--- src/rtl/wisc_pkg.sv ---
// Shared definitions for the WISC core: fetch FSM states, opcodes, branch
// condition codes and flag bit positions.
package wisc_pkg;

    typedef enum logic [1:0] {
        FETCH = 2'd0,
        EXEC  = 2'd1,
        HALT  = 2'd2
    } fetch_state_t;

    // Opcodes live in instr[15:12]; the control decoder uses the same table.
    localparam logic [3:0] OP_ADD    = 4'h0;
    localparam logic [3:0] OP_SUB    = 4'h1;
    localparam logic [3:0] OP_XOR    = 4'h2;
    localparam logic [3:0] OP_RED    = 4'h3;
    localparam logic [3:0] OP_SLL    = 4'h4;
    localparam logic [3:0] OP_SRA    = 4'h5;
    localparam logic [3:0] OP_ROR    = 4'h6;
    localparam logic [3:0] OP_PADDSB = 4'h7;
    localparam logic [3:0] OP_LW     = 4'h8;
    localparam logic [3:0] OP_SW     = 4'h9;
    localparam logic [3:0] OP_LLB    = 4'hA;
    localparam logic [3:0] OP_LHB    = 4'hB;
    localparam logic [3:0] OP_B      = 4'hC;
    localparam logic [3:0] OP_BR     = 4'hD;
    localparam logic [3:0] OP_PCS    = 4'hE;
    localparam logic [3:0] OP_HLT    = 4'hF;

    // Branch condition codes, instr[11:9].
    localparam logic [2:0] CC_NE  = 3'b000;
    localparam logic [2:0] CC_EQ  = 3'b001;
    localparam logic [2:0] CC_GT  = 3'b010;
    localparam logic [2:0] CC_LT  = 3'b011;
    localparam logic [2:0] CC_GE  = 3'b100;
    localparam logic [2:0] CC_LE  = 3'b101;
    localparam logic [2:0] CC_OV  = 3'b110;
    localparam logic [2:0] CC_UNC = 3'b111;

    // Flag vector is packed {Z,V,N}.
    localparam int FLAG_Z = 2;
    localparam int FLAG_V = 1;
    localparam int FLAG_N = 0;

    // Word offset of a B instruction turned into a byte offset.
    function automatic logic [15:0] branch_offset(input logic [8:0] imm);
        return {{6{imm[8]}}, imm, 1'b0};
    endfunction

endpackage

--- src/rtl/branch_cond.sv ---
// Combinational branch-condition evaluator: selects the condition named by
// ccc and tests it against the {Z,V,N} flags.
module branch_cond
    import wisc_pkg::*;
(
    input  logic [2:0] ccc,
    input  logic [2:0] flags,
    output logic       cond
);

    logic w_z;
    logic w_v;
    logic w_n;

    assign w_z = flags[FLAG_Z];
    assign w_v = flags[FLAG_V];
    assign w_n = flags[FLAG_N];

    always_comb begin
        // NOTE: default first so every path assigns cond; otherwise a latch is inferred.
        cond = 1'b0;
        case (ccc)
            CC_NE:   cond = !w_z;
            CC_EQ:   cond = w_z;
            CC_GT:   cond = !w_z && !w_n;
            CC_LT:   cond = w_n;
            CC_GE:   cond = w_z || !w_n;
            CC_LE:   cond = w_z || w_n;
            CC_OV:   cond = w_v;
            CC_UNC:  cond = 1'b1;
            default: cond = 1'b0;
        endcase
    end

endmodule

--- src/rtl/fetch_pc_unit.sv ---
// Fetch/PC stage of the WISC core: PC and flag registers, instruction fetch
// handshake, next-PC resolution and HLT handling.
module fetch_pc_unit
    import wisc_pkg::*;
#(
    parameter logic [15:0] RESET_PC = 16'h0000
) (
    input  logic        clk,
    input  logic        rst,
    output logic [15:0] imem_addr,
    output logic        imem_req,
    input  logic [15:0] imem_rdata,
    input  logic        imem_valid,
    output logic [15:0] instr,
    output logic        instr_valid,
    output logic [15:0] pc,
    output logic [15:0] pc_plus2,
    input  logic        branch,
    input  logic        jump_reg,
    input  logic        hlt,
    input  logic [15:0] rs_data,
    input  logic [2:0]  flag_en,
    input  logic [2:0]  flags_in,
    output logic [2:0]  flags,
    output logic        halted
);

    fetch_state_t r_state;
    fetch_state_t w_state_next;

    logic [15:0] r_pc;
    logic [15:0] r_instr;
    logic [2:0]  r_flags;

    logic [15:0] w_pc_plus2;
    logic [15:0] w_branch_target;
    logic [15:0] w_pc_next;
    logic [2:0]  w_flags_next;
    logic        w_cond;
    logic        w_fetch_done;
    logic        w_commit;

    // Both adders wrap modulo 2^16; target bit 0 is deliberately not masked.
    assign w_pc_plus2      = r_pc + 16'd2;
    assign w_branch_target = w_pc_plus2 + branch_offset(r_instr[8:0]);

    branch_cond u_branch_cond (
        .ccc   (r_instr[11:9]),
        .flags (r_flags),
        .cond  (w_cond)
    );

    always_comb begin
        w_pc_next = w_pc_plus2;
        if (hlt) begin
            w_pc_next = r_pc;
        end else if (branch && w_cond) begin
            w_pc_next = jump_reg ? rs_data : w_branch_target;
        end
    end

    // Condition evaluation above reads r_flags, so a coinciding flag write
    // is seen only by the next instruction.
    assign w_flags_next = (r_flags & ~flag_en) | (flags_in & flag_en);

    always_comb begin
        w_state_next = r_state;
        imem_req     = 1'b0;
        instr_valid  = 1'b0;
        w_fetch_done = 1'b0;
        w_commit     = 1'b0;
        case (r_state)
            FETCH: begin
                imem_req = 1'b1;
                if (imem_valid) begin
                    w_fetch_done = 1'b1;
                    w_state_next = EXEC;
                end
            end
            EXEC: begin
                instr_valid  = 1'b1;
                w_commit     = 1'b1;
                w_state_next = hlt ? HALT : FETCH;
            end
            HALT: begin
                w_state_next = HALT;
            end
            default: begin
                w_state_next = FETCH;
            end
        endcase
    end

    always_ff @(posedge clk or posedge rst) begin
        // NOTE: state registers use <= so every flop samples pre-edge values.
        if (rst) begin
            r_state <= FETCH;
        end else begin
            r_state <= w_state_next;
        end
    end

    always_ff @(posedge clk or posedge rst) begin
        if (rst) begin
            r_instr <= 16'h0000;
        end else if (w_fetch_done) begin
            r_instr <= imem_rdata;
        end
    end

    always_ff @(posedge clk or posedge rst) begin
        if (rst) begin
            r_pc    <= RESET_PC;
            r_flags <= 3'b000;
        end else if (w_commit) begin
            r_pc    <= w_pc_next;
            r_flags <= w_flags_next;
        end
    end

    assign imem_addr = r_pc;
    assign pc        = r_pc;
    assign pc_plus2  = w_pc_plus2;
    assign instr     = r_instr;
    assign flags     = r_flags;
    assign halted    = (r_state == HALT);

endmodule

--- config.mk ---
export PLATFORM = asap7
export DESIGN_NAME = fetch_pc_unit
export DESIGN_NICKNAME = d
export VERILOG_FILES = /design/src/rtl/wisc_pkg.sv /design/src/rtl/branch_cond.sv /design/src/rtl/fetch_pc_unit.sv
export SDC_FILE = /design/constraint.sdc
export NUM_CORES = 1
export LEC_CHECK = 0
export BUFFER_PORTS_ARGS = -buffer_cell BUFx2_ASAP7_75t_R
export CAP_MARGIN = 5
export CORE_ASPECT_RATIO = 0.8
export CORE_MARGIN = 1.5
export CORE_UTILIZATION = 50
export CORNER = WC
export CTS_BUF_LIST = BUFx8_ASAP7_75t_R BUFx16f_ASAP7_75t_R
export DETAILED_ROUTE_END_ITERATION = 8
export GPL_TIMING_DRIVEN = 0
export PLACE_DENSITY = 0.77
export SYNTH_ARGS = -nofsm -noshare
export SYNTH_HDL_FRONTEND = slang
export SYNTH_HIERARCHICAL = 1
export SYNTH_MINIMUM_KEEP_SIZE = 0
export SYNTH_SLANG_ARGS = --single-unit
--- constraint.sdc ---
# times in ps, capacitances in fF
create_clock -name clk -period 1880 [get_ports clk]
set_input_delay 188 -clock clk [delete_from_list [all_inputs] [get_ports clk]]
set_output_delay 188 -clock clk [all_outputs]
set_load 5 [all_outputs]
--- asap7_excerpts/config.mk ---
# From asap7/config.mk (excerpt)
# The design's config.mk overrides what is set with ?=.
export DONT_USE_CELLS          = *x1p*_ASAP7* *xp*_ASAP7*
export DONT_USE_CELLS          += SDF* ICG*
export MIN_ROUTING_LAYER       ?= M2
export MIN_CLK_ROUTING_LAYER   ?= M4
export MAX_ROUTING_LAYER       ?= M7
--- asap7_excerpts/tech.lef ---
# From asap7/lef/asap7_tech_1x_201209.lef (excerpt)
LAYER M1
  TYPE ROUTING ;
  DIRECTION VERTICAL ;
  PITCH 0.036 ;
  WIDTH 0.018 ;
END M1
LAYER M2
  TYPE ROUTING ;
  DIRECTION HORIZONTAL ;
  WIDTH 0.018 ;
  PITCH 0.045 0.036 ;
END M2
LAYER M3
  TYPE ROUTING ;
  DIRECTION VERTICAL ;
  PITCH 0.036 ;
  WIDTH 0.018 ;
END M3
LAYER M4
  TYPE ROUTING ;
  DIRECTION HORIZONTAL ;
  PITCH 0.048 ;
  WIDTH 0.024 ;
END M4
LAYER M5
  TYPE ROUTING ;
  DIRECTION VERTICAL ;
  PITCH 0.048 ;
  WIDTH 0.024 ;
END M5
LAYER M6
  TYPE ROUTING ;
  DIRECTION HORIZONTAL ;
  PITCH 0.064 ;
  WIDTH 0.032 ;
END M6
LAYER M7
  TYPE ROUTING ;
  DIRECTION VERTICAL ;
  PITCH 0.064 ;
  WIDTH 0.032 ;
  TYPE ROUTING ;
  DIRECTION VERTICAL ;
END M7
# From asap7/lef/asap7sc7p5t_28_R_1x_220121a.lef (excerpt)
SITE asap7sc7p5t
  CLASS CORE ;
  SIZE 0.054 BY 0.270 ;
END asap7sc7p5t
--- asap7_excerpts/setRC.tcl ---
# From asap7/setRC.tcl (excerpt)
# Resistance in kohm and capacitance in fF, per um of wire. Final timing uses extracted values instead.
set_layer_rc -layer M2 -resistance 4.62311E-02 -capacitance 1.84542E-01
set_layer_rc -layer M3 -resistance 3.63251E-02 -capacitance 1.53955E-01
set_layer_rc -layer M4 -resistance 2.03083E-02 -capacitance 1.89434E-01
set_layer_rc -layer M5 -resistance 1.93005E-02 -capacitance 1.71593E-01
set_layer_rc -layer M6 -resistance 1.18619E-02 -capacitance 1.76146E-01
set_layer_rc -layer M7 -resistance 1.25311E-02 -capacitance 1.47030E-01
set_wire_rc -signal -resistance 3.23151E-02 -capacitance 1.73323E-01
set_wire_rc -clock -resistance 5.13971E-02 -capacitance 1.44549E-01
--- asap7_excerpts/cells.lib ---
/* Parts of the Liberty data used for synthesis and timing (excerpt, values as in the source). It
   holds, for a selection of cell families, the type with the most total area after synthesis of run
   1. It also covers part of the worst setup path after synthesis of run 1. Some of that path's arcs
   have their delay table, with only the index points near the path's slews and loads. Of an arc's
   conditions, only those that set its delay on the path are kept. Further tables are examples, with
   their first few index points only. All files have the units and conditions of the first. Other
   cells, attributes and tables are omitted. */
/* asap7/lib/NLDM/asap7sc7p5t_AO_RVT_SS_nldm_211120.lib.gz */
library (asap7sc7p5t_AO_RVT_SS_nldm_211120) {
  delay_model : table_lookup;
  capacitive_load_unit (1,ff);
  leakage_power_unit : "1pW";
  time_unit : "1ps";
  voltage_unit : "1V";
  nom_temperature : 100;
  nom_voltage : 0.63;
  operating_conditions (PVT_0P63V_100C) {
    process : 1;
    temperature : 100;
    voltage : 0.63;
  }
  lu_table_template (delay_template_7x7_x1) {
    variable_1 : input_net_transition;
    variable_2 : total_output_net_capacitance;
  }
  power_lut_template (power_template_7x7_x1) {
    variable_1 : input_transition_time;
    variable_2 : total_output_net_capacitance;
  }
  cell (AO21x1_ASAP7_75t_R) {
    area : 0.08748;
    leakage_power () {
      value : 1595.57;
    }
    pin (Y) {
      direction : output;
      function : "(A1 * A2) + (B)";
      internal_power () {
        related_pin : "B";
        when : "(!A1 * !A2)";
        rise_power (power_template_7x7_x1) {
          index_1 ("5, 10, 20");
          index_2 ("0.72, 1.44, 2.88");
          values ( \
            "0.0825674, 0.085276, 0.087346", \
            "0.0801757, 0.0829891, 0.0852547", \
            "0.0757783, 0.0782676, 0.0810863" \
          );
        }
      }
    }
    pin (A1) {
      direction : input;
      capacitance : 0.514506;
      rise_capacitance : 0.514506;
      fall_capacitance : 0.50706;
    }
    pin (A2) {
      direction : input;
      capacitance : 0.528252;
      rise_capacitance : 0.528014;
      fall_capacitance : 0.528252;
    }
    pin (B) {
      direction : input;
      capacitance : 0.529141;
      rise_capacitance : 0.525341;
      fall_capacitance : 0.529141;
    }
  }
  cell (AOI211x1_ASAP7_75t_R) {
    area : 0.17496;
    pin (Y) {
      direction : output;
      function : "(!A1 * !B * !C) + (!A2 * !B * !C)";
      timing () {
        related_pin : "A2";
        timing_sense : negative_unate;
        timing_type : combinational;
        cell_rise (delay_template_7x7_x1) {
          index_1 ("20, 40");
          index_2 ("0.72, 1.44, 2.88");
          values ( \
            "23.1876, 30.2298, 44.0555", \
            "26.3225, 33.9116, 47.775" \
          );
        }
      }
    }
    pin (A1) {
      direction : input;
      capacitance : 0.760731;
      rise_capacitance : 0.758134;
      fall_capacitance : 0.760731;
    }
    pin (A2) {
      direction : input;
      capacitance : 0.842862;
      rise_capacitance : 0.833361;
      fall_capacitance : 0.842862;
    }
    pin (B) {
      direction : input;
      capacitance : 0.820116;
      rise_capacitance : 0.811382;
      fall_capacitance : 0.820116;
    }
    pin (C) {
      direction : input;
      capacitance : 0.904409;
      rise_capacitance : 0.904409;
      fall_capacitance : 0.901558;
    }
  }
}
/* asap7/lib/NLDM/asap7sc7p5t_INVBUF_RVT_SS_nldm_220122.lib.gz */
library (asap7sc7p5t_INVBUF_RVT_SS_nldm_211120) {
  lu_table_template (delay_template_7x7_x1) {
    variable_1 : input_net_transition;
    variable_2 : total_output_net_capacitance;
  }
  cell (BUFx6f_ASAP7_75t_R) {
    area : 0.1458;
    pin (Y) {
      direction : output;
      function : "A";
      timing () {
        related_pin : "A";
        timing_sense : positive_unate;
        timing_type : combinational;
        cell_fall (delay_template_7x7_x1) {
          index_1 ("40, 80, 160");
          index_2 ("5.76, 11.52");
          values ( \
            "39.0962, 44.7122", \
            "49.4843, 55.4354", \
            "63.2342, 69.599" \
          );
        }
      }
    }
    pin (A) {
      direction : input;
      capacitance : 1.11924;
      rise_capacitance : 1.11924;
      fall_capacitance : 1.11802;
    }
  }
  cell (INVx1_ASAP7_75t_R) {
    area : 0.04374;
    pin (Y) {
      direction : output;
      function : "!A";
      timing () {
        related_pin : "A";
        timing_sense : negative_unate;
        timing_type : combinational;
        cell_rise (delay_template_7x7_x1) {
          index_1 ("20, 40");
          index_2 ("5.76, 11.52, 23.04");
          values ( \
            "47.7034, 84.4857, 158.116", \
            "55.3468, 92.0173, 165.379" \
          );
        }
      }
    }
    pin (A) {
      direction : input;
      capacitance : 0.578766;
      rise_capacitance : 0.578766;
      fall_capacitance : 0.578112;
    }
  }
}
/* asap7/lib/NLDM/asap7sc7p5t_OA_RVT_SS_nldm_211120.lib.gz */
library (asap7sc7p5t_OA_RVT_SS_nldm_211120) {
  cell (OA21x2_ASAP7_75t_R) {
    area : 0.10206;
    leakage_power () {
      value : 2495.68;
    }
    pin (Y) {
      direction : output;
      function : "(A1 * B) + (A2 * B)";
    }
    pin (A1) {
      direction : input;
      capacitance : 0.513005;
      rise_capacitance : 0.508331;
      fall_capacitance : 0.513005;
    }
    pin (A2) {
      direction : input;
      capacitance : 0.542924;
      rise_capacitance : 0.542924;
      fall_capacitance : 0.542145;
    }
    pin (B) {
      direction : input;
      capacitance : 0.531608;
      rise_capacitance : 0.531608;
      fall_capacitance : 0.525547;
    }
  }
}
/* asap7/lib/NLDM/asap7sc7p5t_SEQ_RVT_SS_nldm_220123.lib */
library (asap7sc7p5t_SEQ_RVT_SS_nldm_220123) {
  lu_table_template (delay_template_7x7) {
    variable_1 : input_net_transition;
    variable_2 : total_output_net_capacitance;
  }
  power_lut_template (passive_power_template_7x1) {
    variable_1 : input_transition_time;
  }
  cell (DFFASRHQNx1_ASAP7_75t_R) {
    area : 0.37908;
    leakage_power () {
      value : 4004.39;
    }
    pin (QN) {
      direction : output;
      function : "IQN";
      timing () {
        related_pin : "CLK";
        timing_sense : non_unate;
        timing_type : rising_edge;
        cell_fall (delay_template_7x7) {
          index_1 ("5, 10");
          index_2 ("5.76, 11.52");
          values ( \
            "124.444, 157.11", \
            "126.286, 158.988" \
          );
        }
      }
    }
    pin (CLK) {
      direction : input;
      capacitance : 0.433982;
      rise_capacitance : 0.433982;
      fall_capacitance : 0.433396;
      internal_power () {
        when : "(!D * !RESETN * !SETN * !QN)";
        rise_power (passive_power_template_7x1) {
          index_1 ("5, 10");
          values ( \
            "0.212268, 0.210696" \
          );
        }
      }
    }
    pin (D) {
      direction : input;
      capacitance : 0.527811;
      rise_capacitance : 0.527811;
      fall_capacitance : 0.521693;
    }
    pin (RESETN) {
      direction : input;
      capacitance : 0.704025;
      rise_capacitance : 0.704025;
      fall_capacitance : 0.701066;
    }
    pin (SETN) {
      direction : input;
      capacitance : 1.02641;
      rise_capacitance : 1.02641;
      fall_capacitance : 1.0259;
    }
    ff (IQN,IQNN) {
      clear : "!SETN";
      clocked_on : "CLK";
      next_state : "!D";
      preset : "!RESETN";
    }
  }
}
/* asap7/lib/NLDM/asap7sc7p5t_SIMPLE_RVT_SS_nldm_211120.lib.gz */
library (asap7sc7p5t_SIMPLE_RVT_SS_nldm_211120) {
  lu_table_template (delay_template_7x7_x1) {
    variable_1 : input_net_transition;
    variable_2 : total_output_net_capacitance;
  }
  cell (AND3x1_ASAP7_75t_R) {
    area : 0.08748;
    pin (Y) {
      direction : output;
      function : "(A * B * C)";
      timing () {
        related_pin : "A";
        timing_sense : positive_unate;
        timing_type : combinational;
        cell_fall (delay_template_7x7_x1) {
          index_1 ("10, 20, 40");
          index_2 ("0.72, 1.44, 2.88");
          values ( \
            "22.1466, 26.0418, 33.3103", \
            "25.5733, 29.5653, 36.8528", \
            "31.5268, 35.6471, 42.928" \
          );
        }
      }
    }
    pin (A) {
      direction : input;
      capacitance : 0.548668;
      rise_capacitance : 0.547046;
      fall_capacitance : 0.548668;
    }
    pin (B) {
      direction : input;
      capacitance : 0.511133;
      rise_capacitance : 0.511133;
      fall_capacitance : 0.501984;
    }
    pin (C) {
      direction : input;
      capacitance : 0.510343;
      rise_capacitance : 0.510343;
      fall_capacitance : 0.499426;
    }
  }
  cell (OR5x1_ASAP7_75t_R) {
    area : 0.11664;
    pin (Y) {
      direction : output;
      function : "(A) + (B) + (C) + (D) + (E)";
      timing () {
        related_pin : "D";
        timing_sense : positive_unate;
        timing_type : combinational;
        cell_fall (delay_template_7x7_x1) {
          index_1 ("10, 20, 40");
          index_2 ("0.72, 1.44");
          values ( \
            "70.6704, 77.7571", \
            "72.6214, 79.7066", \
            "75.9131, 82.9926" \
          );
        }
      }
    }
    pin (A) {
      direction : input;
      capacitance : 0.483058;
      rise_capacitance : 0.483058;
      fall_capacitance : 0.480976;
    }
    pin (B) {
      direction : input;
      capacitance : 0.434739;
      rise_capacitance : 0.428503;
      fall_capacitance : 0.434739;
    }
    pin (C) {
      direction : input;
      capacitance : 0.433194;
      rise_capacitance : 0.425076;
      fall_capacitance : 0.433194;
    }
    pin (D) {
      direction : input;
      capacitance : 0.434474;
      rise_capacitance : 0.424912;
      fall_capacitance : 0.434474;
    }
    pin (E) {
      direction : input;
      capacitance : 0.47167;
      rise_capacitance : 0.461119;
      fall_capacitance : 0.47167;
    }
  }
  cell (XNOR2x2_ASAP7_75t_R) {
    area : 0.16038;
    leakage_power () {
      value : 3279.96;
    }
    pin (Y) {
      direction : output;
      function : "(A * B) + (!A * !B)";
      timing () {
        related_pin : "B";
        timing_sense : negative_unate;
        timing_type : combinational;
        when : "!A";
        cell_fall (delay_template_7x7_x1) {
          index_1 ("40, 80");
          index_2 ("1.44, 2.88");
          values ( \
            "61.3654, 66.9726", \
            "69.093, 74.6678" \
          );
        }
      }
    }
    pin (A) {
      direction : input;
      capacitance : 0.902191;
      rise_capacitance : 0.901377;
      fall_capacitance : 0.902191;
    }
    pin (B) {
      direction : input;
      capacitance : 0.858791;
      rise_capacitance : 0.858791;
      fall_capacitance : 0.773648;
    }
  }
}
# ---- Word-level counts from Yosys, hierarchy flattened
# Cells that the tools add are included.
dict set report op_classes {
  n_addsub 2
  eq_ne 10
  mux 10
  bitwise_logic 5
  reduce_logical 9
}
# op count
set ops {}
lappend ops {{16-bit 2-to-1 mux} 2}
lappend ops {{16-bit adder} 1}
lappend ops {{16-bit by 2-bit adder with 16-bit output (second input constant)} 1}
lappend ops {{3-bit equality test (second input constant)} 4}
lappend ops {{1-bit case mux with 8 select lines} 1}
lappend ops {{3-bit AND} 2}
lappend ops {{3-bit by 2-bit equality test with 1-bit output (second input constant)} 2}
lappend ops {{2-bit case mux with 3 select lines} 1}
lappend ops {{1-bit 2-to-1 mux} 4}
lappend ops {{2-bit 2-to-1 mux} 2}
lappend ops {{3-bit by 1-bit equality test with 1-bit output (second input constant)} 1}
lappend ops {{3-bit logical NOT} 1}
lappend ops {{3-bit NOT} 1}
lappend ops {{3-bit OR} 1}
lappend ops {{2-bit by 1-bit equality test with 1-bit output (second input constant)} 1}
lappend ops {{2-bit equality test (second input constant)} 1}
lappend ops {{1-bit logical AND} 2}
lappend ops {{1-bit logical NOT} 2}
lappend ops {{2-bit logical NOT} 1}
lappend ops {{1-bit logical OR} 2}
lappend ops {{2-bit inequality test (second input constant)} 1}
lappend ops {{2-bit AND reduction} 1}
lappend ops {{1-bit NOT} 1}
dict set report word_totals {
  regBits 37
  in_bits 44
  output_inout_bits 70
  wordCells 40
}

# ---- Depth between registers and ports, before layout
# Gate-level depths: netlist of run 1.
dict set report logic_depth {
  ltp_word 5
  depth_mapped 13
  ltp_nobuf 12
}

# ---- Cells and area by module
# Netlist of run 1, hierarchy kept.
# mod n_inst cells_each area_per_inst_um2
set by_module_without_submodules {}
lappend by_module_without_submodules {fetch_pc_unit 1 399 49.208}
lappend by_module_without_submodules {branch_cond 1 13 1.123}

# ---- Least setup slack after synthesis of run 1
# No wires, ideal clock.
dict set report synth_path {
  path_type {register to register}
  from {reg r_pc[1], in the netlist imem_addr[1]}
  to {reg r_pc[14], in the netlist imem_addr[14]}
  setup_ps 38.2
  arrival_ps 751.8
  slack_ps 1090.0
  stages_incl_launch_ff 14
  path_buffers 1
  cell_sequence {DFFASRHQNx1 BUFx6f NOR2x1 XNOR2x2 INVx1 FAx1 OR2x2 AO32x1 AOI211x1 OAI22x1 AO32x1 OR5x1 AND3x1 OAI21x1}
}
dict set report synth_between {
  elab_chain_len 4
}
# item line_no
set synth_lines {}
lappend synth_lines {{start: declaration} fetch_pc_unit.sv:31} ;# logic [15:0] r_pc;
lappend synth_lines {{start signal: assignment} fetch_pc_unit.sv:116} ;# r_pc <= w_pc_next;
lappend synth_lines {{16-bit by 2-bit adder with 16-bit output} fetch_pc_unit.sv:44} ;# assign w_pc_plus2 = r_pc + 16'd2;
lappend synth_lines {{via pc_plus2[3]} fetch_pc_unit.sv:17} ;# output logic [15:0] pc_plus2,
lappend synth_lines {{16-bit adder} fetch_pc_unit.sv:45} ;# assign w_branch_target = w_pc_plus2 + branch_offset(r_instr[8:0]);
lappend synth_lines {{16-bit 2-to-1 mux} fetch_pc_unit.sv:58} ;# w_pc_next = jump_reg ? rs_data : w_branch_target;
lappend synth_lines {{16-bit 2-to-1 mux} fetch_pc_unit.sv:57} ;# end else if (branch && w_cond) begin
# The timed path passes the listed nets, and every way through them passes these cells.
# A chain may end at the register's enable or synchronous reset.

# ---- Final worst setup path of run 1
dict set report layout_path {
  from {reg r_pc[1], in the netlist imem_addr[1]}
  to {out pc_plus2[15]}
}
dict set report layout_between {
  elab_chain_len 1
}
# item line_no
set layout_lines {}
lappend layout_lines {{16-bit by 2-bit adder with 16-bit output} fetch_pc_unit.sv:44}
lappend layout_lines {{end: declaration} fetch_pc_unit.sv:17}
# No other way between the ends.

# ---- The excerpt's cells in the synthesized netlist of run 1
# lib_cell count area_um2
set synth_cells_by_type {}
lappend synth_cells_by_type {DFFASRHQNx1 37 14.026}
lappend synth_cells_by_type {AO21x1 50 4.374}
lappend synth_cells_by_type {XNOR2x2 25 4.010}
lappend synth_cells_by_type {OA21x2 33 3.368}
lappend synth_cells_by_type {INVx1 60 2.624}
lappend synth_cells_by_type {AND3x1 15 1.312}
lappend synth_cells_by_type {OR5x1 5 0.583}
lappend synth_cells_by_type {AOI211x1 3 0.525}
lappend synth_cells_by_type {BUFx6f 2 0.292}
lappend synth_cells_by_type {{other types (31)} 182 19.216}
lappend synth_cells_by_type {total 412 50.330}

# ---- Cell delays on the worst setup path before layout of run 1
# No wires, ideal clock.
dict set report synth_path_start {
  path_type {register to register}
  launch_clk_at_ps 0.0
}
# lib_cell pins edge_in_out in_slew_ps fanout output_load_fF cell_delay_ps
set synth_arcs {}
lappend synth_arcs {DFFASRHQNx1 {CLK -> QN} {rise -> fall} 0.0 2 6.12 124.6}
lappend synth_arcs {BUFx6f {A -> Y} {fall -> fall} 90.2 9 6.25 51.8}
lappend synth_arcs {NOR2x1 {A -> Y} {fall -> rise} 21.2 4 3.04 33.8}
lappend synth_arcs {XNOR2x2 {B -> Y} {rise -> fall} 62.0 3 2.30 69.0}
lappend synth_arcs {INVx1 {A -> Y} {fall -> rise} 24.5 2 6.84 56.3}
lappend synth_arcs {FAx1 {B -> CON} {rise -> fall} 100.6 3 2.18 65.7}
lappend synth_arcs {OR2x2 {B -> Y} {fall -> fall} 74.9 1 0.38 49.7}
lappend synth_arcs {AO32x1 {A2 -> Y} {fall -> fall} 14.6 3 2.23 54.4}
lappend synth_arcs {AOI211x1 {A2 -> Y} {fall -> rise} 33.2 2 1.56 33.9}
lappend synth_arcs {OAI22x1 {B2 -> Y} {rise -> fall} 48.4 6 3.73 37.5}
lappend synth_arcs {AO32x1 {A3 -> Y} {fall -> fall} 47.2 2 1.33 59.7}
lappend synth_arcs {OR5x1 {D -> Y} {fall -> fall} 24.7 1 0.55 71.7}
lappend synth_arcs {AND3x1 {A -> Y} {fall -> fall} 24.2 1 0.87 27.7}
lappend synth_arcs {OAI21x1 {A2 -> Y} {fall -> rise} 14.1 1 0.53 16.2}
dict set report synth_path_end {
  arrival_ps 751.8
  t_required_ps 1841.8
  slack_ps 1090.0
}

==> key figures, run 1 <==
Setup path
  – Crit start category: flip-flop
  – Critical path's slowest cell: OR5x1
  – Crit end category: output pin
  – Type of the worst setup path: reg2out
  – Worst path max stage delay: 107 ps
  – Req. time, crit path: 1692 ps
  – Most used cell, CP: BUFx6f
  – Critical path fanouts, max: 9
  – CP Cell Sequence: BUFx6f > OR4x1 > BUFx3 > OR3x1 > BUFx6f > OR5x1 > NOR2x1 > XNOR2x2 > BUFx2
  – Data arrival, critical path: 643 ps

Hold path
  – Worst hold-check path type: reg2reg

Clocking
  – H-tree Lvls: 2
  – CTS tree: built
  – Max clock buf depth: 2
  – CTS buffer count: 5
  – Clk sink count: 37
  – Root buf cell: BUFx8
  – Clk slew on worst S/H paths: roughly 24 ps
  – Worst-Skew Late Latency: around 70 ps
  – Post-CTS setup buffers: 0
  – Post-CTS Hold Buffers: 0
  – Resized Gates After CTS: 0

Logic synthesis
  – Share of Yosys cell area claimed by the top area cell type: 27.9%
  – Post-synth cell types: 40
  – Synth top area cells: DFFASRHQNx1 (28%), AO21x1 (8.7%), XNOR2x2 (8.0%), OA21x2 (6.7%), BUFx2 (5.8%)
  – Post-synth top flop: DFFASRHQNx1
  – Gate Count Post-Synth: ~410
  – Flops & latches, synth: 37
  – Seq/Total Area, Yosys: 27.9%
  – Syn_area_per_cell: 0.122 um^2
  – Mapped Area: 50.3 um^2
  – Synth warn: 33
  – Area leader, netlist: DFFASRHQNx1
  – Synth async-reset ratio: 100%

STA
  – Setup_tns: 0 ps
  – Worst-margin pin slew: 104 ps
  – Count of pins over their slew limit: 0
  – Max Fclk: 1.20 GHz
  – Fin worst setup slack: 1049 ps
  – Setup violators final: 0
  – Period utilization: 44.2%
  – Slew HR: 67.4%
  – Min Hold Slack: 110 ps
  – Clk_skew: 4.97 ps
  – Min Tclk post-route: ~830 ps
  – RSZ-0062 raised after global routing: false
  – Hold Violations, Final: 0

Drt
  – Post-route ant nets: 0
  – Vias per inst: 6.84
  – Post-route DRC: 0
  – WL M4: 161 um
  – DRT M2 WL: 479 um
  – Total Routed Length: between 1000 and 1500 um
  – Drt first pass iters: 3
  – First DRT Iteration DRCs: 69
  – Routed WL per cell: 2.06 um
  – Via count: 4338
  – M3 wire len: approximately 600 um

Power
  – Switching pwr: approximately 120 uW
  – Power share of the sequential group: between 10% and 20%
  – Combinational fraction of design power: 77.4%
  – Clk network pwr share: 6.4%
  – P_leak: 634 nW
  – Power Total: 243 uW
  – Power per cell area: between 3000 and 4000 nW/um^2
  – Internal power: 125 uW
  – Switching Share: about half
  – Peak supply drop: 1880 uV

Floorplan
  – Die ar.: 170 um^2
  – Area of the core: 96.6 um^2
  – I/O pin count: between 100 and 150
  – Initial core utilization: between 50% and 60%
  – Die width: 14.2 um
  – Core Rows: 32
  – Die Y: 12.0 um

Placed design
  – Pre-CTS WS: roughly 1100 ps
  – Post-DP HPWL: ~1100 um
  – Gpl congestion: approximately 0.54
  – Total placed cells including tap cells: 626
  – IO Port Bufs: 112
  – Placed cell area: 62.3 um^2

Layout
  – Area growth syn-to-layout: 26.2%
  – Antenna cells: 0
  – Area of the multi-input gates: 30.1 um^2
  – Share of post-route cells with drive strength above 1: 47.0%
  – Number of fill cells: 552
  – Finished Cell Area: about 64 um^2
  – Post-Layout Cell Count: 634
  – Most frequent cells in the layout: BUFx2 (152), INVx1 (59), AO21x1 (50)
  – Fin util: 65.8%
  – Layout net count: about 600
  – Storage element area: 14.0 um^2
  – Commonest non-fill, non-tap cell in the layout: BUFx2

Global route
  – Global-route wire length before repair: 2060 um
  – GRT overflow: 0
  – Vias in the first global route: 4144
  – Largest net degree at the start of global routing: 17
  – Total track usage: 9.23%

Outcome
  – Status: finished clean

Flow run
  – Max-Cap Viols: 0
critical path, delay by kind of cell (launching register included):
family | cells | cell delay, ps
simple gates | 4 | 240
xor+xnor | 1 | 65
buf+inv | 4 | 164
flops | 1 | 100
cells by family (layout without fill, tap and decap cells):
kind of cell	after synthesis	after routing	synth area share [%]
buffers and inverters	106	228	12.3
flip-flops	37	37	27.9
adder cells (fa/ha/maj)	7	7	2.11
AND/OR/NAND/NOR	94	94	17.6
AO/OA/AOI/OAI	137	137	30.4
other	1	37	0.0869
XOR/XNOR	30	30	9.62
flip-flops by register name, summed over array words and instances, names as in the netlist:
signal	count
flags	3
r_state	2
imem_addr	16
instr	16
synth_stat cells (3+ instances only):
master	count
AND2x2	9
AND3x1	15
AND4x1	4
AO211x2	4
AO21x1	50
AO22x1	3
AO32x1	6
AOI211x1	3
AOI21x1	8
BUFx2	40
DFFASRHQNx1	37
INVx1	60
MAJx2	5
NAND2x1	19
NAND3x1	3
NOR2x1	8
OA211x2	9
OA21x2	33
OAI21x1	12
OR2x2	7
OR3x1	16
OR4x1	6
OR5x1	5
XNOR2x2	25
XOR2x2	3
final cells by class:
cell class                 count  share of cell area (%)
inverter                      61                    4.25
tap                           64                    2.94
buffer                        45                    5.51
multi-input combinational    268                    47.4
clock inverter                 2                   0.253
tie                           37                    2.55
clock buffer                   6                    1.65
sequential                    37                    22.1
timing repair buffer         114                    13.4
path summary, 6_finish.rpt:
| path | startpoint | endpoint | slack [ps] | cells past startpoint |
|---|---|---|---|---|
| setup / recovery | imem_addr[1]$_DFFE_PP0P_ | pc_plus2[15] | 1049 | 9 |
| hold / removal | imem_addr[10]$_DFFE_PP0P_ | imem_addr[10]$_DFFE_PP0P_ | 110 | 1 |
| setup reg to reg | imem_addr[1]$_DFFE_PP0P_ | imem_addr[10]$_DFFE_PP0P_ | 1127 | 13 |
| hold reg to reg | imem_addr[10]$_DFFE_PP0P_ | imem_addr[10]$_DFFE_PP0P_ | 110 | 1 |
| max in group asynchronous | rst | imem_addr[13]$_DFFE_PP0P_ | 1658 | 3 |
| min in group asynchronous | rst | instr[15]$_DFFE_PP0P_ | 131 | 2 |
layer usage:
layer  up-vias  share of wire, %  GRT usage (%)
M3         299                46           17.7
M2        2316                37           21.0
M6           0                 0              0
M1        1656                 -              -
M5           0               5.0           2.91
M7           -                 0              0
M4          67                12           3.55
power by group through the flow:
stage	clock (mW)	sequential, mW	combinational [mW]
6_report	0.0157	0.0392	0.188
5_1_grt	0.0165	0.0398	0.196
4_1_cts	0.0157	0.0392	0.189
3_5_place_dp	0	0.0396	0.188
3_3_place_gp	0	0.0394	0.186
2_1_floorplan	0	0.0387	0.154
Power figures use the tool's default switching activity.
==> inputs of run 2 (changes only) <==
Settings changed: ABC_AREA set to 1, CORE_UTILIZATION 50 to 49, PLACE_DENSITY 0.77 to 0.78.
Clock period 1880 ps to 760 ps, I/O delays scaled along.
==> run 2 against run 1 <==
Against the previous run: power grew to 2.8 times the previous value; non-clock buffer count shrank 10; synthesized cell count grew 8.7%; area after synthesis grew 5.6%; critical path type is now reg2reg; largest power group unchanged.
==> key figures, run 2 <==
Outcome
  – Status: finished clean

Clocking
  – Clk slew on worst S/H paths: 24 ps (about the same)
  – CTS tree: built
  – Max clock buf depth: 2 (unchanged)
  – Root buf cell: BUFx8
  – H-tree Lvls: 2 (unchanged)
  – Resized Gates After CTS: 0 (unchanged)
  – Post-CTS Hold Buffers: 0 (unchanged)
  – Post-CTS setup buffers: 0 (unchanged)
  – CTS buffer count: 5 (unchanged)
  – Clk sink count: 37 (unchanged)
  – Worst-Skew Late Latency: 68 ps (about the same)

Logic synthesis
  – Gate Count Post-Synth: 448 (+8.7%)
  – Commonest cells in the netlist: NOR2x1 (62), INVx1 (61), AO21x1 (41)
  – Syn_area_per_cell: 0.119 um^2 (-2.9%)
  – Flops & latches, synth: 37 (unchanged)
  – Area leader, netlist: DFFASRHQNx1
  – Synth warn: 33 (unchanged)
  – Synth async-reset ratio: 100% (unchanged)
  – Share of Yosys cell area claimed by the top area cell type: 26.4% (-1.5 points)
  – Post-synth cell types: 29 (-28%)
  – Mapped Area: 53.2 um^2 (+5.6%)
  – Synth top area cells: DFFASRHQNx1 (26%), NOR2x1 (10%), OAI21x1 (7.9%), AOI21x1 (7.7%), AO21x1 (6.7%)
  – Post-synth top flop: DFFASRHQNx1
  – Seq/Total Area, Yosys: 26.4% (-1.5 points)
  – Most frequent cell after synthesis: NOR2x1

Drt
  – DRT M2 WL: 506 um (+5.6%)
  – Via count: 4336 (-0.046%)
  – Post-route DRC: 0 (unchanged)
  – Max Used Layer: M5
  – Routed WL per cell: 1.93 um (-6.0%)
  – Drt first pass iters: 2 (-1)
  – Total Routed Length: 1300 um (about the same)
  – Post-route ant nets: 0 (unchanged)
  – WL M4: 155 um (-3.7%)
  – First DRT Iteration DRCs: 37 (-46%)
  – M3 wire len: 585 um (-2.3%)
  – Vias per inst: 6.43 (-6.0%)

Layout
  – Number of fill cells: 581 (+5.3%)
  – Share of post-route cells with drive strength above 1: 37.8% (-9.2 points)
  – Storage element area: 14.0 um^2 (unchanged)
  – Finished Cell Area: 66.3 um^2 (+4.4%)
  – Commonest non-fill, non-tap cell in the layout: BUFx2
  – Most frequent cells in the layout: BUFx2 (142), NOR2x1 (62), INVx1 (60)
  – Area of the multi-input gates: 33.5 um^2 (+11%)
  – Layout net count: 651 (+5.9%)
  – Area growth syn-to-layout: 24.8%
  – Antenna cells: 0 (unchanged)

STA
  – Setup violators final: 0 (unchanged)
  – Clk_skew: 3.16 ps (-1.82 ps)
  – Slew HR: 51.5% (-16 points)
  – Setup_tns: 0 ps (unchanged)
  – Worst-margin pin slew: 155 ps (+50.7 ps)
  – Count of pins over their slew limit: 0 (unchanged)
  – Max Fclk: 1.49 GHz
  – Period utilization: 88.5%
  – Hold Violations, Final: 0 (unchanged)
  – RSZ-0062 raised after global routing: false
  – Min Tclk post-route: 673 ps

Floorplan
  – Area of the core: 107 um^2 (+10%)
  – I/O pin count: 114 (unchanged)
  – Die ar.: 180 um^2 (+6.0%)
  – Die Y: 12.3 um (+2.9%)
  – Initial core utilization: 49.9% (-2.2 points)
  – Die width: 14.6 um (+3.0%)
  – Core Rows: 34 (+6.3%)

Placed design
  – IO Port Bufs: 112 (unchanged)
  – Gpl congestion: 0.591 (+9.8%)
  – Placed cell area: 65.2 um^2 (+4.6%)
  – Post-DP HPWL: 1100 um (+2.2%)

Global route
  – Largest net degree at the start of global routing: 15 (-2)
  – Global-route wire length before repair: 2050 um (-0.15%)
  – Total track usage: 8.80% (-0.43 points)
  – Vias in the first global route: 4119 (-0.60%)
  – GRT overflow: 0 (unchanged)

Setup path
  – Req. time, crit path: 799 ps (-893 ps)
  – Critical path fanouts, max: 6 (-3)
  – CP Cell Sequence: XOR2x2 > INVx1 > FAx1 > INVx1 > NAND2x1 > OAI21x1 > OAI21x1 > NAND2x1 > AOI21x1 > INVx1 > NOR2x1 > NOR2x1 > XOR2x2 > AO21x1 > AOI21x1
  – Data arrival, critical path: 712 ps (+69 ps)
  – Critical path's slowest cell: DFFASRHQNx1
  – Worst path max stage delay: 133 ps (+26 ps)
  – Crit end category: flip-flop
  – Most used cell, CP: INVx1
  – Type of the worst setup path: reg2reg
  – Crit start category: flip-flop

Hold path
  – Worst hold-check path type: in2async

Power
  – P_leak: 629 nW (-0.80%)
  – Peak supply drop: 2450 uV (+30%)
  – Power per cell area: 10200 nW/um^2 (+170%)

Flow run
  – Max-Cap Viols: 0 (unchanged)
-- run 2: cell types whose count changed after synthesis, moves of 7 or more --
cell     change
OA21x2      -16
BUFx2       -10
OAI21x1     +24
XNOR2x2     -23
AOI21x1     +27
NAND2x1     +16
OA211x2      -8
NOR2x2      +10
OR3x1       -14
XOR2x2      +14
AO21x1       -9
NOR2x1      +54
NAND3x1      +7
-- run 2: path summary, 6_finish.rpt --
| kind | from | to | slack, ps | depth (start not counted) |
|---|---|---|---|---|
| worst max-delay path | imem_addr[1]$_DFFE_PP0P_ | imem_addr[11]$_DFFE_PP0P_ | 87 | 15 |
| worst min-delay path | rst | instr[10]$_DFFE_PP0P_ | 25 | 2 |
| worst max register to register | imem_addr[1]$_DFFE_PP0P_ | imem_addr[11]$_DFFE_PP0P_ | 87 | 15 |
| worst min register to register | imem_addr[9]$_DFFE_PP0P_ | imem_addr[9]$_DFFE_PP0P_ | 103 | 1 |
| max in group asynchronous | rst | imem_addr[14]$_DFFE_PP0P_ | 647 | 3 |
| min in group clk | imem_rdata[6] | instr[6]$_DFFE_PP0P_ | 37 | 2 |
-- run 2: stage by stage --
| step | hold slack [ps] | std cells | worst slack (ps) | utilization [%] | power [mW] |
|---|---|---|---|---|---|
| 3_5_place_dp | 103 | 666 | 87.3 | 61.2 | 0.639 |
| 6_report | 24.9 | 674 | 87.3 | 62.2 | 0.674 |
| 2_1_floorplan | 86.1 | 484 | 70.3 | - | 0.546 |
| 5_1_grt | 27.6 | 674 | 63.1 | 62.2 | 0.702 |
| 4_1_cts | 24.9 | 674 | 85.2 | 62.2 | 0.677 |
| 3_3_place_gp | 102 | 664 | 98.7 | 60.9 | 0.632 |
-- run 2: cells by family after synthesis --
group	after synthesis	synth area share [%]
other cells	1	0.0823
buf+inv	99	10.6
fa+ha+maj	2	0.768
flops	37	26.4
xor+xnor	19	5.73
simple gates	152	28.5
compound gates	138	28.0
-- run 2: metal layers --
layer,vias to the layer above,track usage [%]
M3,286,16.7
M7,-,0
M1,1689,-
M6,0,0
M2,2299,20.4
M5,0,2.62
M4,62,3.37
-- run 2: final cells by class --
class / count / share of cell area, %
plain buffers: 35 / 4.13
clock buffers: 5 / 1.32
clock inverters: 3 / 0.396
inverters: 64 / 4.35
multi-input cells: 311 / 50.5
flip-flops and latches: 37 / 21.1
well taps: 68 / 2.99
tie cells: 37 / 2.44
repair buffers: 114 / 12.8
-- run 2: report_power, final --
part           switching [mW]  internal [mW]
clock network          0.0179         0.0191
registers              0.0210         0.0771
logic                   0.328          0.210
total                   0.367          0.306
-- run 2: worst max-delay path: cells and delay by family (launching register included) --
family          cells  cell delay [ps]
buf+inv             3               86
fa+ha+maj           1               58
compound gates      5              145
simple gates        4              104
xor+xnor            2              115
flops               1              133
==> inputs of run 3 (changes only) <==
--- a/config.mk
+++ b/config.mk
@@ -16,8 +16,6 @@
 export DETAILED_ROUTE_END_ITERATION = 8
 export GPL_TIMING_DRIVEN = 0
-export PLACE_DENSITY = 0.78
+export PLACE_DENSITY = 0.79
 export SYNTH_ARGS = -nofsm -noshare
 export SYNTH_HDL_FRONTEND = slang
-export SYNTH_HIERARCHICAL = 1
-export SYNTH_MINIMUM_KEEP_SIZE = 0
 export SYNTH_SLANG_ARGS = --single-unit
==> constraint.sdc (replaced) <==
# times in ps, capacitances in fF
create_clock -name clk -period 760 [get_ports clk]
set_input_delay 76 -clock clk [delete_from_list [all_inputs] [get_ports clk]]
set_output_delay 76 -clock clk [all_outputs]
set_load 1 [all_outputs]
==> run 3 against run 2 <==
Against the previous run: combinational power shrank 24%; power decreased by 20%; sequential power about the same; cell count fell by 5.5%; synthesized cell count decreased by 7.6%; area after synthesis decreased by 6.1%; largest power group unchanged; die area down 4.8%.
==> key figures, run 3 <==
Outcome
  – Status: finished clean

Power
  – Power per cell area: 8580 nW/um^2 (-15%)
  – Combinational fraction of design power: 75.6% (-4.3 points)
  – Clk network pwr share: 6.2% (+0.7 points)
  – Peak supply drop: 4590 uV (+88%)
  – Switching pwr: 258 uW (-30%)
  – Power share of the sequential group: 18.2% (+3.6 points)
  – P_leak: 599 nW (-4.8%)
  – Switching Share: 47.8% (-6.7 points)
  – Power Total: 541 uW (-20%)
  – Internal power: 282 uW (-7.9%)

Clocking
  – Root buf cell: BUFx8
  – Clk slew on worst S/H paths: 24 ps (about the same)
  – Resized Gates After CTS: 0 (unchanged)
  – Post-CTS setup buffers: 0 (unchanged)
  – Post-CTS Hold Buffers: 0 (unchanged)
  – CTS tree: built
  – Clk sink count: 37 (unchanged)
  – H-tree Lvls: 2 (unchanged)
  – CTS buffer count: 5 (unchanged)
  – Worst-Skew Late Latency: 68 ps (about the same)
  – Max clock buf depth: 2 (unchanged)

Setup path
  – Critical path fanouts, max: 6 (unchanged)
  – Crit end category: flip-flop
  – Req. time, crit path: 798 ps (about the same)
  – Crit start category: flip-flop
  – Type of the worst setup path: reg2reg
  – Data arrival, critical path: 691 ps (-22 ps)

Floorplan
  – Initial core utilization: 51.4% (+1.5 points)
  – Core Rows: 32 (-5.9%)
  – I/O pin count: 114 (unchanged)
  – Area of the core: 97.0 um^2 (-8.9%)
  – Die width: 14.3 um (-2.5%)
  – Die ar.: 172 um^2 (-4.8%)
  – Die Y: 12.0 um (-2.4%)

Drt
  – Total Routed Length: 1200 um (-8.2%)
  – Post-route DRC: 0 (unchanged)
  – Via count: 3988 (-8.0%)
  – Drt first pass iters: 3 (+1)
  – Vias per inst: 6.26 (-2.7%)
  – Routed WL per cell: 1.88 um (-2.9%)
  – First DRT Iteration DRCs: 101 (+170%)
  – Post-route ant nets: 0 (unchanged)

Placed design
  – Placed cell area: 62.0 um^2 (-4.9%)
  – IO Port Bufs: 113 (+0.89%)
  – Pre-CTS WS: 106 ps (+18.7 ps)
  – Total placed cells including tap cells: 629 (-5.6%)
  – Gpl congestion: 0.569 (-3.7%)
  – Post-DP HPWL: 1020 um (-7.4%)

Layout
  – Finished Cell Area: 63.0 um^2 (-5.0%)
  – Number of fill cells: 549 (-5.5%)
  – Post-Layout Cell Count: 637 (-5.5%)
  – Fin util: 64.9% (+2.7 points)
  – Share of post-route cells with drive strength above 1: 39.6% (+1.8 points)
  – Most frequent cells in the layout: BUFx2 (144), INVx1 (56), NOR2x1 (49)
  – Layout net count: 618 (-5.1%)
  – Commonest non-fill, non-tap cell in the layout: BUFx2
  – Antenna cells: 0 (unchanged)
  – Area growth syn-to-layout: 26.3%

STA
  – Clk_skew: 3.86 ps (+0.703 ps)
  – Slew HR: 57.2% (+5.7 points)
  – RSZ-0062 raised after global routing: false
  – Worst-margin pin slew: 137 ps (-18.2 ps)
  – Min Hold Slack: 23.2 ps (-1.72 ps)
  – Setup_tns: 0 ps (unchanged)
  – Setup violators final: 0 (unchanged)
  – Max Fclk: 1.53 GHz (+3.2%)
  – Min Tclk post-route: 652 ps (-20.6 ps)
  – Count of pins over their slew limit: 0 (unchanged)
  – Period utilization: 85.8% (-2.7 points)
  – Fin worst setup slack: 108 ps (+20.6 ps)
  – Hold Violations, Final: 0 (unchanged)

Logic synthesis
  – Share of Yosys cell area claimed by the top area cell type: 28.1% (+1.7 points)
  – Synth warn: 1 (-97%)
  – Commonest cells in the netlist: INVx1 (56), NOR2x1 (49), AO21x1 (41)
  – Synth top area cells: DFFASRHQNx1 (28%), NOR2x1 (8.6%), OAI21x1 (8.4%), AO21x1 (7.2%), AOI21x1 (6.1%)
  – Syn_area_per_cell: 0.121 um^2 (+1.6%)
  – Most frequent cell after synthesis: INVx1
  – Post-synth cell types: 27 (-6.9%)
  – Seq/Total Area, Yosys: 28.1% (+1.7 points)
  – Flops & latches, synth: 37 (unchanged)
  – Mapped Area: 49.9 um^2 (-6.1%)
  – Synth async-reset ratio: 100% (unchanged)
  – Area leader, netlist: DFFASRHQNx1
  – Post-synth top flop: DFFASRHQNx1
  – Gate Count Post-Synth: 414 (-7.6%)

Global route
  – Vias in the first global route: 3791 (-8.0%)
  – Global-route wire length before repair: 1890 um (-8.1%)
  – Largest net degree at the start of global routing: 18 (+3)
  – Total track usage: 8.38% (-0.42 points)
  – GRT overflow: 0 (unchanged)

Hold path
  – Worst hold-check path type: in2async

Flow run
  – Max-Cap Viols: 0 (unchanged)
-- run 3: cell count changes in the layout (fill, tap and decap cells not counted), moves of 3 or more --
cell,before,now
OA21x2,17,21
INVx1,60,56
NOR2x2,10,7
AOI21x1,35,26
INVx4,4,0
INVx2,3,7
NOR2x1,62,49
-- run 3: final timing paths --
| path | startpoint | end | slack, ps | cells after the start |
|---|---|---|---|---|
| max in group asynchronous | rst | imem_addr[10]$_DFFE_PP0P_ | 646 | 3 |
| worst max-delay path | imem_addr[1]$_DFFE_PP0P_ | imem_addr[13]$_DFFE_PP0P_ | 108 | 16 |
| worst min register to register | imem_addr[4]$_DFFE_PP0P_ | imem_addr[4]$_DFFE_PP0P_ | 91 | 1 |
| min in group clk | imem_rdata[1] | instr[1]$_DFFE_PP0P_ | 39 | 2 |
| worst max register to register | imem_addr[1]$_DFFE_PP0P_ | imem_addr[13]$_DFFE_PP0P_ | 108 | 16 |
| worst min-delay path | rst | r_state[1]$_DFFE_PP0P_ | 23 | 2 |
-- run 3: cell type report --
cell class | instances | area (um^2) | share of cell area, %
inverters | 61 | 2.77 | 4.40
flip-flops and latches | 37 | 14.0 | 22.3
plain buffers | 34 | 2.58 | 4.10
clock inverters | 3 | 0.160 | 0.255
multi-input cells | 281 | 30.5 | 48.4
well taps | 64 | 1.87 | 2.96
repair buffers | 115 | 8.62 | 13.7
clock buffers | 5 | 0.875 | 1.39
tie cells | 37 | 1.62 | 2.57
-- run 3: power groups by stage --
stage / combinational, mW / sequential [mW] / clock, mW
after global routing: 0.430 / 0.100 / 0.0355
after global placement: 0.405 / 0.0989 / 0
after detailed placement: 0.410 / 0.0993 / 0
after CTS: 0.411 / 0.0985 / 0.0342
after floorplan: 0.328 / 0.0966 / 0
final: 0.409 / 0.0984 / 0.0337
-- run 3: metal layers --
metal | track usage [%] | vias up | wire [um]
M1 | - | 1580 | -
M2 | 18.7 | 2066 | 446
M3 | 16.4 | 289 | 546
M4 | 3.27 | 53 | 152
M5 | 2.38 | 0 | 51
M6 | 0 | 0 | 0
M7 | 0 | - | 0
-- run 3: logic make-up after synthesis --
logic type / share of synthesized area (%)
xor+xnor: 5.46
simple gates: 26.8
flops: 28.1
other cells: 0.0877
buf+inv: 10.7
compound gates: 28.0
fa+ha+maj: 0.818
-- run 3: worst max-delay path, cell delays in order, from the launching register on --
cell	delay, ps
DFFASRHQNx1	99
BUFx6f	42
XOR2x2	55
INVx1	22
FAx1	76
NOR2x1	40
AO21x1	41
OAI21x1	27
NAND2x1	20
AOI21x1	37
NAND2x1	23
NAND2x1	25
INVx1	19
OAI21x1	25
AND2x2	37
OAI21x1	16
AOI21x1	19
